### src/rtl/quad_pkg.sv
// Shared constants and Gray-code transition decode for the quadrature decoder.
package quad_pkg;

    localparam logic [1:0] ST_00 = 2'b00;
    localparam logic [1:0] ST_01 = 2'b01;
    localparam logic [1:0] ST_11 = 2'b11;
    localparam logic [1:0] ST_10 = 2'b10;

    localparam logic DIR_UP   = 1'b1;
    localparam logic DIR_DOWN = 1'b0;

    typedef struct packed {
        logic valid;
        logic dir;
        logic illegal;
    } dec_t;

    function automatic logic [1:0] gray_up(input logic [1:0] p);
        case (p)
            ST_00:   return ST_01;
            ST_01:   return ST_11;
            ST_11:   return ST_10;
            default: return ST_00;
        endcase
    endfunction

    function automatic logic [1:0] gray_down(input logic [1:0] p);
        case (p)
            ST_00:   return ST_10;
            ST_10:   return ST_11;
            ST_11:   return ST_01;
            default: return ST_00;
        endcase
    endfunction

    // Map previous/current phase state to a step, a direction or an illegal jump.
    function automatic dec_t quad_decode(input logic [1:0] p, input logic [1:0] s);
        dec_t d;
        d = '0;
        if (s == (p ^ 2'b11)) begin
            d.illegal = 1'b1;
        end else if (s == gray_up(p)) begin
            d.valid = 1'b1;
            d.dir   = DIR_UP;
        end else if (s == gray_down(p)) begin
            d.valid = 1'b1;
            d.dir   = DIR_DOWN;
        end
        return d;
    endfunction

endpackage

### src/rtl/quad_decoder_if.sv
// Encoder phases, control and position outputs of the quadrature decoder.
interface quad_decoder_if #(parameter int unsigned WIDTH = 8);
    logic             a_in;
    logic             b_in;
    logic             enable;
    logic             load;
    logic [WIDTH-1:0] data;
    logic             clr_err;
    logic [WIDTH-1:0] out;
    logic             up_down;
    logic             step;
    logic             err;

    modport master (
        output a_in, b_in, enable, load, data, clr_err,
        input  out, up_down, step, err
    );

    modport slave (
        input  a_in, b_in, enable, load, data, clr_err,
        output out, up_down, step, err
    );
endinterface

### src/rtl/quad_filter.sv
// Two-flop synchroniser plus stability counter for one encoder phase.
module quad_filter #(
    parameter int unsigned FILTER = 3
) (
    input  logic clk,
    input  logic reset,
    input  logic raw,
    output logic level,
    output logic valid
);
    localparam int unsigned CW = (FILTER > 1) ? $clog2(FILTER) : 1;

    logic          sync1;
    logic          sync2;
    logic [CW-1:0] cnt;
    logic [1:0]    fill;

    // valid marks the first time level reflects a real sampled input after reset
    always_ff @(posedge clk) begin
        if (reset) begin
            sync1 <= 1'b0;
            sync2 <= 1'b0;
            cnt   <= '0;
            fill  <= '0;
            level <= 1'b0;
            valid <= 1'b0;
        end else begin
            sync1 <= raw;
            sync2 <= sync1;
            if (fill != 2'd2) fill <= fill + 2'd1;
            if (sync2 != level) begin
                if (cnt == CW'(FILTER - 1)) begin
                    level <= sync2;
                    cnt   <= '0;
                    valid <= 1'b1;
                end else begin
                    cnt <= cnt + CW'(1);
                end
            end else begin
                cnt <= '0;
                if (fill == 2'd2) valid <= 1'b1;
            end
        end
    end
endmodule

### src/rtl/quad_decoder.sv
// Quadrature position decoder: filtered A/B phases drive a loadable wrapping position.
module quad_decoder
    import quad_pkg::*;
#(
    parameter int unsigned WIDTH  = 8,
    parameter int unsigned FILTER = 3
) (
    input logic            clk,
    input logic            reset,
    quad_decoder_if.slave  bus
);
    logic             a_f, b_f, a_v, b_v;
    logic [1:0]       s, p, p_n;
    logic             primed, primed_n;
    logic [WIDTH-1:0] out_q, out_n;
    logic             up_down_q, up_down_n;
    logic             step_q, step_n;
    logic             err_q, err_n;
    dec_t             dec;

    quad_filter #(.FILTER(FILTER)) u_filt_a (
        .clk(clk), .reset(reset), .raw(bus.a_in), .level(a_f), .valid(a_v)
    );
    quad_filter #(.FILTER(FILTER)) u_filt_b (
        .clk(clk), .reset(reset), .raw(bus.b_in), .level(b_f), .valid(b_v)
    );

    assign s = {a_f, b_f};

    always_comb begin
        dec       = quad_decode(p, s);
        p_n       = p;
        primed_n  = primed;
        out_n     = out_q;
        up_down_n = up_down_q;
        step_n    = 1'b0;
        err_n     = err_q;
        if (bus.clr_err) err_n = 1'b0;
        if (!primed) begin
            // first real filtered state is adopted silently
            if (a_v && b_v) begin
                p_n      = s;
                primed_n = 1'b1;
            end
        end else if (s != p) begin
            p_n = s;
            if (dec.illegal) begin
                err_n = 1'b1;
            end else if (dec.valid) begin
                up_down_n = dec.dir;
                if (bus.enable) begin
                    out_n  = (dec.dir == DIR_UP) ? out_q + WIDTH'(1) : out_q - WIDTH'(1);
                    step_n = 1'b1;
                end
            end
        end
        if (bus.load) begin
            out_n  = bus.data;
            step_n = 1'b0;
        end
    end

    always_ff @(posedge clk) begin
        if (reset) begin
            p         <= ST_00;
            primed    <= 1'b0;
            out_q     <= '0;
            up_down_q <= DIR_UP;
            step_q    <= 1'b0;
            err_q     <= 1'b0;
        end else begin
            p         <= p_n;
            primed    <= primed_n;
            out_q     <= out_n;
            up_down_q <= up_down_n;
            step_q    <= step_n;
            err_q     <= err_n;
        end
    end

    assign bus.out     = out_q;
    assign bus.up_down = up_down_q;
    assign bus.step    = step_q;
    assign bus.err     = err_q;
endmodule

### src/flat_wrapper.sv
// flat-port wrapper written by rule: the top's interface ports become plain ports
module quad_decoder_flat import quad_pkg::*;
#(
    parameter int unsigned WIDTH  = 8,
    parameter int unsigned FILTER = 3
)
  (clk, reset, bus_a_in, bus_b_in, bus_enable, bus_load, bus_data, bus_clr_err, bus_out, bus_up_down, bus_step, bus_err);
  quad_decoder_if #(.WIDTH(WIDTH)) bus_i ();
  input logic clk;
  input logic reset;
  input wire logic [$bits(bus_i.a_in)-1:0] bus_a_in;
  input wire logic [$bits(bus_i.b_in)-1:0] bus_b_in;
  input wire logic [$bits(bus_i.enable)-1:0] bus_enable;
  input wire logic [$bits(bus_i.load)-1:0] bus_load;
  input wire logic [$bits(bus_i.data)-1:0] bus_data;
  input wire logic [$bits(bus_i.clr_err)-1:0] bus_clr_err;
  output wire logic [$bits(bus_i.out)-1:0] bus_out;
  output wire logic [$bits(bus_i.up_down)-1:0] bus_up_down;
  output wire logic [$bits(bus_i.step)-1:0] bus_step;
  output wire logic [$bits(bus_i.err)-1:0] bus_err;
  assign bus_i.a_in = bus_a_in;
  assign bus_i.b_in = bus_b_in;
  assign bus_i.enable = bus_enable;
  assign bus_i.load = bus_load;
  assign bus_i.data = bus_data;
  assign bus_i.clr_err = bus_clr_err;
  assign bus_out = bus_i.out;
  assign bus_up_down = bus_i.up_down;
  assign bus_step = bus_i.step;
  assign bus_err = bus_i.err;
  quad_decoder #(.WIDTH(WIDTH), .FILTER(FILTER)) u_core (.clk(clk), .reset(reset), .bus(bus_i));
endmodule
### config.mk
export PLATFORM = asap7
export DESIGN_NAME = quad_decoder_flat
export DESIGN_NICKNAME = d
export VERILOG_FILES = /design/src/rtl/quad_pkg.sv /design/src/rtl/quad_decoder_if.sv /design/src/rtl/quad_filter.sv /design/src/rtl/quad_decoder.sv /design/src/flat_wrapper.sv
export SDC_FILE = /design/constraint.sdc
export NUM_CORES = 1
export LEC_CHECK = 0
export ABC_AREA = 1
export BUFFER_PORTS_ARGS = -buffer_cell BUFx3_ASAP7_75t_R
export CORE_UTILIZATION = 46
export CORNER = TC
export DETAILED_ROUTE_END_ITERATION = 10
export GPL_ROUTABILITY_DRIVEN = 0
export HOLD_SLACK_MARGIN = 10.0
export PLACE_DENSITY = 0.66
export SYNTH_ARGS = -nofsm -noshare
export SYNTH_HDL_FRONTEND = slang
export SYNTH_SLANG_ARGS = --single-unit
### constraint.sdc
# times in ps, capacitances in fF
create_clock -name clk -period 470 [get_ports clk]
set_input_delay 47 -clock clk [delete_from_list [all_inputs] [get_ports clk]]
set_output_delay 47 -clock clk [all_outputs]
set_load 2 [all_outputs]
* After elaboration in Yosys (flattened, before gate mapping)
Index checks and enable logic that the tools add are counted.
** Cells by class
- Add/subtract/negate cells :: 6
- Equal/unequal tests :: 19
- Reduce and logical (&&, ||, !) cells :: 19
- Mux-type cells :: 32
- Bitwise operators :: 7
** Operators with widths (count)
- 8-bit 2-to-1 mux :: 7
- 2-bit 2-to-1 mux :: 9
- 1-bit 2-to-1 mux :: 14
- 2-bit nonzero test :: 7
- 2-bit equality test (second input constant) :: 6
- 2-bit case mux with 3 select lines :: 2
- 2-bit AND reduction :: 5
- 2-bit by 1-bit adder with 2-bit output (second input constant) :: 4
- 8-bit by 1-bit adder with 8-bit output (second input constant) :: 1
- 2-bit != test (second input constant) :: 4
- 8-bit by 1-bit subtractor with 8-bit output (second input constant) :: 1
- 2-bit equality test :: 3
- 1-bit NOT :: 6
- 3-bit OR reduction :: 2
- 6-bit OR reduction :: 1
- 5-bit AND reduction :: 1
- 2-bit by 1-bit != test with 1-bit output (second input constant) :: 2
- 4-bit AND reduction :: 1
- 2-bit by 1-bit equality test with 1-bit output (second input constant) :: 1
- 2-bit zero test :: 1
- 1-bit != test :: 2
- 2-bit != test :: 1
- 2-bit NOT :: 1
- 1-bit logical AND :: 1
** Storage, ports and cells
- Output and inout port bits :: 11
- Register bits after elaboration :: 30
- Input bits :: 15

* Logic depth before layout (Yosys ltp)
Gate-level depths: netlist (run 1).
- Depth after elaboration :: 17
- Mapped depth :: 11
- Depth with buffers taken out :: 10

* Hierarchy
A second synthesis (run 1) with hierarchy kept.
** Second synthesis, totals
- Cell total of the unflattened synthesis :: 189
- Area, all modules :: 24.363 µm²
** Modules (own cells, without submodules)
- quad_decoder :: area an instance 15.790 µm², times used 1, cells each 131, sequential area each 4.082 µm²
- quad_filter :: area an instance 4.287 µm², times used 2, cells each 29, sequential area each 2.333 µm²

* Worst setup path after synthesis (run 1)
OpenSTA, ideal clock, no wires.
- Kind :: register to register
- From :: reg u_core.u_filt_a.level
- To :: reg u_core.out_q[6], in the netlist u_core.bus.out[6]
- Arrival time :: 271.7 ps
- Cell stages (with the launch flop) :: 11
- Required time :: 449.0 ps
- Path slack :: 177.3 ps
- Cells stage by stage :: DFFHQNx1 XOR2x2 NOR2x2 FAx1 INVx1 NOR2x1 AOI21x1 OAI21x1 OR2x2 NAND2x1 AOI21x1
** RTL lines
- start: declaration :: RTL line quad_filter.sv:8 : output logic level,
- start signal: assignment :: RTL line quad_filter.sv:33 : level <= sync2;
- end signal: assignment :: RTL line quad_decoder.sv:74 : out_q <= out_n;
- end: declaration :: RTL line quad_decoder.sv:15 : logic [WIDTH-1:0] out_q, out_n;

==> results of run 1 <==
-- cell families after synthesis --
group,after synthesis,synth area share
AND/OR/NAND/NOR,59,0.2389
adder cells (fa/ha/maj),1,0.008531
XOR/XNOR,13,0.08775
buffers and inverters,35,0.07678
flip-flops,30,0.3656
AO/OA/AOI/OAI,49,0.2224
-- flip-flops by register name, summed over array words and instances, names as in the netlist --
register	count
u_core.bus.out	8
u_core.p	2
u_core.u_filt_a.cnt	2
u_core.u_filt_a.fill	2
u_core.u_filt_b.cnt	2
u_core.u_filt_b.fill	2
u_core.bus.err	1
u_core.bus.step	1
u_core.bus.up_down	1
u_core.primed	1
u_core.u_filt_a.level	1
u_core.u_filt_a.sync1	1
u_core.u_filt_a.sync2	1
u_core.u_filt_a.valid	1
u_core.u_filt_b.level	1
u_core.u_filt_b.sync1	1
u_core.u_filt_b.sync2	1
u_core.u_filt_b.valid	1
-- layout make-up --
cell class	instances	area [sq um]
Clock inverter	1	0.07290
Clock buffer	6	0.4811
Multi-Input combinational cell	122	13.34
Fill cell	262	22.61
Sequential cell	30	8.748
Tap cell	52	1.516
Timing Repair Buffer	27	2.333
Inverter	30	1.312
-- Yosys cell counts --
master	count
OR3x1	5
NAND2x2	2
NOR2x1	11
NAND3x1	3
FAx1	1
AND3x1	7
XOR2x2	8
AO21x1	10
XNOR2x2	4
BUFx6f	2
NOR2x2	1
BUFx2	2
INVx1	30
NAND2x1	13
AO22x1	3
OA21x2	14
AND2x2	12
XOR2x1	1
NOR3x1	1
AND4x1	2
DFFHQNx1	30
OR2x2	1
AND2x4	1
OA211x2	3
AOI22x1	2
AOI21x1	8
BUFx3	1
OAI21x1	9
-- final timing paths --
kind	from	to	slack, ps	cells past startpoint
setup reg to reg	u_core.u_filt_a.level	u_core.bus.out[6]	163	10
hold reg to reg	u_core.u_filt_b.sync1	u_core.u_filt_b.sync2	45	1
hold / removal	bus_data[2]	u_core.bus.out[2]	15	3
setup / recovery	u_core.u_filt_a.level	u_core.bus.out[6]	163	10
-- layer usage --
metal | up-vias | global-route usage | share of wire
M1 | 657 | - | -
M2 | 803 | 0.1232 | 0.41
M3 | 57 | 0.1167 | 0.47
M4 | 17 | 0.02853 | 0.080
M5 | 0 | 0.02186 | 0.039
M6 | 0 | 0 | 0
M7 | - | 0 | 0
-- power groups by stage --
stage | Sequential, mW | Combinational (mW) | Clock, mW
final | 0.0833 | 0.0340 | 0.0411
after global routing | 0.0837 | 0.0356 | 0.0441
after CTS | 0.0834 | 0.0339 | 0.0420
after detailed placement | 0.0865 | 0.0338 | 0
after global placement | 0.0864 | 0.0335 | 0
after floorplan | 0.0861 | 0.0276 | 0
-- worst reg2reg max path, stage by stage, from the launching register on --
cell      delay [ps]
DFFHQNx1          75
XOR2x2            51
NOR2x2            23
FAx1              26
INVx1             18
NOR2x1            18
AOI21x1           19
OAI21x1           21
OR2x2             23
NAND2x1            9
AOI21x1           12
-- per-stage QoR --
stage               hold slack [ps]  total power, mW  worst slack (ps)  std cells    util
finish                        14.58           0.1584             163.1        268  0.5515
global route                  10.69           0.1634             151.3        268  0.5515
CTS                           10.24           0.1592             162.1        266  0.5486
detailed placement            49.08           0.1203             162.2        259  0.5376
global placement              49.03           0.1199             167.7        259  0.5376
floorplan                     48.63           0.1137             177.3        187       -
==> results.yml, run 1 <==
sta:
  period_minus_slack_ps: 306.9
  finalSetupTns_ps: 0
  rsz0062_at_grt: "false"
  setup_viol: 0
  max_freq_ghz: 3.258
  skew_ps: 5.008
  hold_viol_final: 0
  max_slew_margin: 0.5863
  worst_slew_pin_slew_ps: 132.4
  fin_crit_sh: 0.6530
  drv_slew: 0
logic_synthesis:
  yosysUniqueCellTypes: 28
  seq_area_frac_synth: 0.3656
  mappedNetlistNets: 203
  yosys.area.top_type: "DFFHQNx1"
  syn_inst: 187
  netlist_area_sq_um: 23.93
  yosysWarningCount: 1
  ys_ff_latch: 30
  synth_area_leaders: "DFFHQNx1 37%, OA21x2 6.0%, INVx1 5.5%"
  avgSynthCellArea_sq_um: 0.1279
  synth.top_cell.area_share: 0.3656
worst_setup_path:
  crit_top_cell: "AOI21x1"
  startpoint_type: "flop"
  crit_family: "flip-flops"
  crit_path_max_incr_delay_ps: 75
  path_class: "reg -> reg"
  path_buf_inv: 1
  crit_fanout: 6
  crit_required_ps: 507
  critPathCaptureType: "flop"
  cp_slowest_cell: "DFFHQNx1"
  path_cells: "XOR2x2 > NOR2x2 > FAx1 > INVx1 > NOR2x1 > AOI21x1 > OAI21x1 > OR2x2 > NAND2x1 > AOI21x1"
  arrival_ps: 344
cts:
  postCtsSetupRepairBufs: 0
  cts_hold_buffers: 0
  cts_max_level: 2
  path_clk_slew_ps: 29
  cts_resized: 0
  cts-root-buf: "BUFx2"
  clkSinkCount: 30
  cts_tree: "built"
  cts_buffers: 5
  cts_buffer_depth: 2
  clk_latency_ps: 50
power:
  pwr-share-seq: 0.526
  p_switching_uw: 46.07
  swShare: 0.2909
  leakage_nw: 24.67
  p_per_area_nw_per_um2: 5696
  irDropWorstVdd_mv: 1.239
  p_clk_frac: 0.259
  internal_power_uw: 112.3
  combPwrFrac: 0.214
drt:
  drcViolationCount: 0
  dr_wl_m3_microns: 180
  drtIter0Drc: 31
  via_per_inst: 5.724
  dr.pass1.iters: 3
  dr_wl_m4_microns: 31
  wl_m2_microns: 159
  ant_nets: 0
  num_vias: 1534
  wl_microns: 386
  wl_per_cell_microns: 1.440
place:
  dp_hpwl_microns: 308
  portBuffers: 25
  dpl_cell_area_sq_um: 27.10
finish:
  area_growth_pct: 16.21
  nNetsFinal: 232
  drive_gt1_frac: 0.3704
  antennaDiodeCount: 0
  layout_common_cells: "30 x INVx1, 30 x DFFHQNx1, 25 x BUFx3"
  fin_area_sq_um: 27.80
grt:
  grt_pass1_wl_microns: 651
  grt_use_total: 0.05954
  grt_max_degree: 21
  grt_pass1_vias: 1548
  overflow: 0
floorplan:
  rows: 26
  die_w_microns: 9.211
  io_pins: 26
  core_sq_um: 50.42
  die_h_microns: 9.211
  dieArea_sq_um: 84.84
  start_util: 0.4746
status:
  outcome: "finished, final reports clean"
min_path:
  min_path_type: "in -> reg"
job:
  drv_cap: 0
No activity file was read; power rests on OpenSTA's default activity.
==> run 2: changes to the inputs <==
Settings changed: ABC_AREA 1 to 0.
Clock period 470 ps to 320 ps, I/O delays scaled along.
==> results.yml, run 2 <==
logic_synthesis:
  ys_ff_latch: 30
  ys_async_sr_fraction: 0
  synth_most_common_cell: "DFFHQNx1"
  yosysWarningCount: 1
  yosys.area.top_type: "DFFHQNx1"
  ys_dominant_reg_cell: "DFFHQNx1"
  synthTopCellsByCount: "30 x DFFHQNx1, 22 x INVx1, 12 x AND3x1"
  netlist_area_sq_um: 23.37
  syn_inst: 175
  avgSynthCellArea_sq_um: 0.1336
  synth_area_leaders: "DFFHQNx1 37%, OA211x2 5.5%, AND3x1 4.5%"
  yosysUniqueCellTypes: 32
  seq_area_frac_synth: 0.3743
  synth.top_cell.area_share: 0.3743
  mappedNetlistNets: 191
floorplan:
  io_pins: 26
  die_w_microns: 9.127
  rows: 26
  core_sq_um: 49.66
  start_util: 0.4706
  die_h_microns: 9.127
  dieArea_sq_um: 83.30
sta:
  max_freq_ghz: 3.299
  rsz0062_at_grt: "false"
  drv_slew: 0
  worst_slew_pin_slew_ps: 136.2
  setup_viol: 0
  hold_viol_final: 0
  period_minus_slack_ps: 303.1
  finalSetupTns_ps: 0
  timing.hold.ws_ps: 13.41
  fin_crit_sh: 0.9471
  max_slew_margin: 0.5743
  skew_ps: 3.924
power:
  p_total_uw: 301.5
  combPwrFrac: 0.215
  pwr-share-seq: 0.432
  leakage_nw: 26.14
  p_switching_uw: 79.39
  swShare: 0.2633
  irDropWorstVdd_mv: 2.705
  p_clk_frac: 0.353
  p_per_area_nw_per_um2: 10520
  internal_power_uw: 222.1
finish:
  largest_reg_flops: 8
  layout_common_cells: "32 x BUFx3, 30 x DFFHQNx1, 22 x INVx1"
  ff_latch_area_sq_um: 8.748
  area_growth_pct: 22.64
  nNetsFinal: 232
  postLayoutCoreUtil: 0.5772
  antennaDiodeCount: 0
  fillCellCount: 257
  mostFrequentLayoutCell: "BUFx3"
  multiInputGateArea_sq_um: 12.57
  drive_gt1_frac: 0.4470
worst_setup_path:
  rr_worst_depth: 7
  critPathCaptureType: "flop"
  arrival_ps: 342
  path_cells: "XNOR2x2 > AND2x2 > FAx1 > AOI21x1 > AO32x1 > XNOR2x2 > AO22x2"
  path_class: "reg -> reg"
  crit_fanout: 4
  crit_path_max_incr_delay_ps: 61
  crit_top_cell: "XNOR2x2"
  crit_required_ps: 359
  startpoint_type: "flop"
  cp_slowest_cell: "DFFHQNx1"
cts:
  clkSinkCount: 30
  cts_buffers: 5
  clk_latency_ps: 51
  cts_tree: "built"
  cts_buffer_depth: 2
  cts_max_level: 2
  cts-root-buf: "BUFx2"
  postCtsSetupRepairBufs: 0
  path_clk_slew_ps: 31
drt:
  wl_per_cell_microns: 1.543
  dr_wl_m3_microns: 195
  ant_nets: 0
  dr.pass1.iters: 3
  drcViolationCount: 0
  wl_m2_microns: 164
  wl_microns: 415
  via_per_inst: 6.193
  num_vias: 1666
  dr_wl_m4_microns: 37
  drtIter0Drc: 49
min_path:
  min_path_type: "in -> reg"
  min_path_cells: 3
grt:
  overflow: 0
  grt_max_degree: 24
  grt_pass1_wl_microns: 706
  grt_pass1_vias: 1644
  grt_use_total: 0.06521
place:
  dp_hpwl_microns: 312.6
  portBuffers: 25
status:
  outcome: "finished, final reports clean"
job:
  drv_cap: 0
[run 2: cell count changes in the layout (fill, tap and decap cells not counted), sizes merged, moves of 4 or more]
cell	delta
NAND2	-9
BUF	+20
OAI21	-6
AND3	+5
OA21	-9
XNOR2	+4
INV	-9
OA211	+8
NOR2	-5
[run 2: power groups by stage]
stage | sequential [mW] | combinational, mW | clock [mW]
3_5_place_dp | 0.135 | 0.0618 | 0
6_report | 0.130 | 0.0649 | 0.106
5_1_grt | 0.131 | 0.0678 | 0.111
2_1_floorplan | 0.134 | 0.0522 | 0
3_3_place_gp | 0.135 | 0.0610 | 0
4_1_cts | 0.130 | 0.0641 | 0.107
[run 2: repair_timing]
| item | in CTS | in global routing |
|---|---|---|
| hold buffers | 10 | 3 |
| resized for setup | 0 | 0 |
| hold endpoints to repair | 11 | 5 |
[run 2: cells by family after synthesis]
| logic type | Yosys count | synth area share |
|---|---|---|
| AOI/OAI and AO/OA | 42 | 0.2015 |
| buffers and inverters | 33 | 0.08796 |
| and+or+nand+nor | 54 | 0.2215 |
| DFF | 30 | 0.3743 |
| xor gates and xnor gates | 15 | 0.1061 |
| adders and majority gates | 1 | 0.008734 |
[run 2: metrics by stage]
step / instances / cell area (sq um) / worst slack [ps]
3_3_place_gp: 248 / 26.59 / 32.41
4_1_cts: 266 / 28.45 / 18.03
3_5_place_dp: 248 / 26.59 / 22.06
5_1_grt: 269 / 28.66 / 8.561
2_1_floorplan: 175 / 23.37 / 3.911
6_report: 269 / 28.66 / 16.91
[run 2: critical path: cells and delay by family (launching register included)]
kind	cells	cell delay, ps
and+or+nand+nor	1	23
adders and majority gates	1	46
DFF	1	61
xor gates and xnor gates	2	70
AOI/OAI and AO/OA	3	91
[run 2: area by class of cell]
cell class,instances,share of cell area
well taps,52,0.05290
repair buffers,45,0.1307
clock buffers,8,0.03917
inverters,22,0.03357
multi-input cells,112,0.4385
flip-flops and latches,30,0.3052
[run 2: path summary, 6_finish.rpt]
check | startpoint | endpoint | slack [ps]
max reg2reg | u_core.u_filt_a.level | u_core.bus.out[4] | 17
min | bus_data[6] | u_core.bus.out[6] | 13
max | u_core.u_filt_a.level | u_core.bus.out[4] | 17
min reg2reg | u_core.u_filt_b.sync1 | u_core.u_filt_b.sync2 | 46
[run 2: per-layer routing]
layer  share of wire  vias up  track usage
M1                 -      666            -
M2              0.40      889       0.1389
M3              0.47       90       0.1269
M4             0.089       21      0.02634
M5             0.041        0      0.02603
M6                 0        0            0
M7                 0        -            0
==> run 3: changes to the inputs <==
Settings changed: RECOVER_POWER set to 50.
==> results.yml, run 3 (synthesis results as in run 2) <==
status:
  outcome: "finished, final reports clean"
worst_setup_path:
  crit_top_cell: "XNOR2x2"
  path_class: "reg -> reg"
  crit_fanout: 4
  cp_slowest_cell: "DFFHQNx1"
  crit_path_max_incr_delay_ps: 61
  arrival_ps: 342
  path_buf_inv: 0
  startpoint_type: "flop"
  crit_family: "compound AO/OA/AOI/OAI gates"
  path_cells: "XNOR2x2 > AND2x2 > FAx1 > AOI21x1 > AO32x1 > XNOR2x2 > AO22x2"
  critPathCaptureType: "flop"
  rrSetupSlack_ps: 18
  crit_required_ps: 360
sta:
  fin_crit_sh: 0.9452
  skew_ps: 3.860
  worst_slew_pin_slew_ps: 136.1
  period_minus_slack_ps: 302.5
  rsz0062_at_grt: "false"
  max_slew_margin: 0.5746
  setup_viol: 0
  drv_slew: 0
  finalSetupTns_ps: 0
  hold_viol_final: 0
  max_freq_ghz: 3.306
floorplan:
  rows: 26
  core_sq_um: 49.66
  die_h_microns: 9.127
  dieArea_sq_um: 83.30
  start_util: 0.4706
  io_pins: 26
  die_w_microns: 9.127
finish:
  area_growth_pct: 22.27
  nNetsFinal: 232
  postLayoutCoreUtil: 0.5755
  drive_gt1_frac: 0.4470
  fillCellCount: 256
  largest_reg_flops: 8
  antennaDiodeCount: 0
  layout_common_cells: "30 x DFFHQNx1, 26 x BUFx3, 24 x BUFx2"
  mostFrequentLayoutCell: "DFFHQNx1"
cts:
  cts_tree: "built"
  cts_max_level: 2
  cts-root-buf: "BUFx2"
  clkSinkCount: 30
  cts_buffers: 5
  postCtsSetupRepairBufs: 0
  clk_latency_ps: 51
  path_clk_slew_ps: 31
  cts_buffer_depth: 2
grt:
  grt_max_degree: 24
  grt_pass1_vias: 1644
  grt_pass1_wl_microns: 706
  grt_use_total: 0.06521
  overflow: 0
place:
  portBuffers: 25
  dp_hpwl_microns: 312.6
drt:
  wl_microns: 414
  num_vias: 1656
  via_per_inst: 6.156
  drtIter0Drc: 44
  drcViolationCount: 0
  ant_nets: 0
  wl_per_cell_microns: 1.539
  dr.pass1.iters: 3
power:
  irDropWorstVdd_mv: 2.705
  leakage_nw: 25.77
  p_per_area_nw_per_um2: 10560
min_path:
  min_path_type: "in -> reg"
job:
  drv_cap: 0
run 3: changes by cell type in the layout (fill, tap and decap cells not counted):
| cell | before | now |
|---|---|---|
| BUFx2 | 18 | 24 |
| BUFx3 | 32 | 26 |
run 3: path summary, 6_finish.rpt:
path	startpoint	end	cells after the start
setup / recovery	u_core.p[0]	u_core.bus.out[4]	7
hold / removal	bus_data[6]	u_core.bus.out[6]	3
setup reg to reg	u_core.p[0]	u_core.bus.out[4]	7
hold reg to reg	u_core.u_filt_b.sync1	u_core.u_filt_b.sync2	1
run 3: cell type report:
cell class / count / area [sq um] / share of cell area
inverter: 22 / 0.9623 / 0.03367
multi-input combinational: 112 / 12.57 / 0.4398
sequential: 30 / 8.748 / 0.3061
tap: 52 / 1.516 / 0.05306
clock buffer: 8 / 1.123 / 0.03929
timing repair buffer: 45 / 3.660 / 0.1281
run 3: worst register-to-register path: cells and delay by family, from the launching register on:
kind | cells | stage delay, ps
fa+ha+maj | 1 | 46
simple gates | 1 | 23
xor+xnor | 2 | 69
flops | 1 | 61
compound gates | 3 | 91
run 3: per-layer routing:
layer | wire length, microns | up-vias | global-route usage
M1 | - | 666 | -
M2 | 162 | 884 | 0.1389
M3 | 197 | 85 | 0.1269
M4 | 36 | 21 | 0.02634
M5 | 18 | 0 | 0.02603
M6 | 0 | 0 | 0
M7 | 0 | - | 0
run 3: repair_timing:
item	in CTS	in global routing
gates resized for setup	0	0
hold endpoints to repair	11	5
setup endpoints to repair	0	0
hold buffers	10	3
run 3: per-stage QoR:
step	area, sq um	power [mW]	hold slack [ps]	cells	worst slack (ps)
global placement	26.59	0.1960	49.07	248	32.41
global route	28.58	0.3095	10.68	269	9.307
floorplan	23.37	0.1860	38.05	175	3.911
detailed placement	26.59	0.1970	49.13	248	22.06
finish	28.58	0.3016	12.88	269	17.55
CTS	28.45	0.3019	10.41	266	18.03
run 3: power by group:
part / internal, mW / total (mW) / leakage (nW) / switching (mW)
clock: 0.0654 / 0.107 / 1.50 / 0.0411
combinational: 0.0351 / 0.0648 / 17.6 / 0.0297
sequential: 0.121 / 0.130 / 6.70 / 0.00884
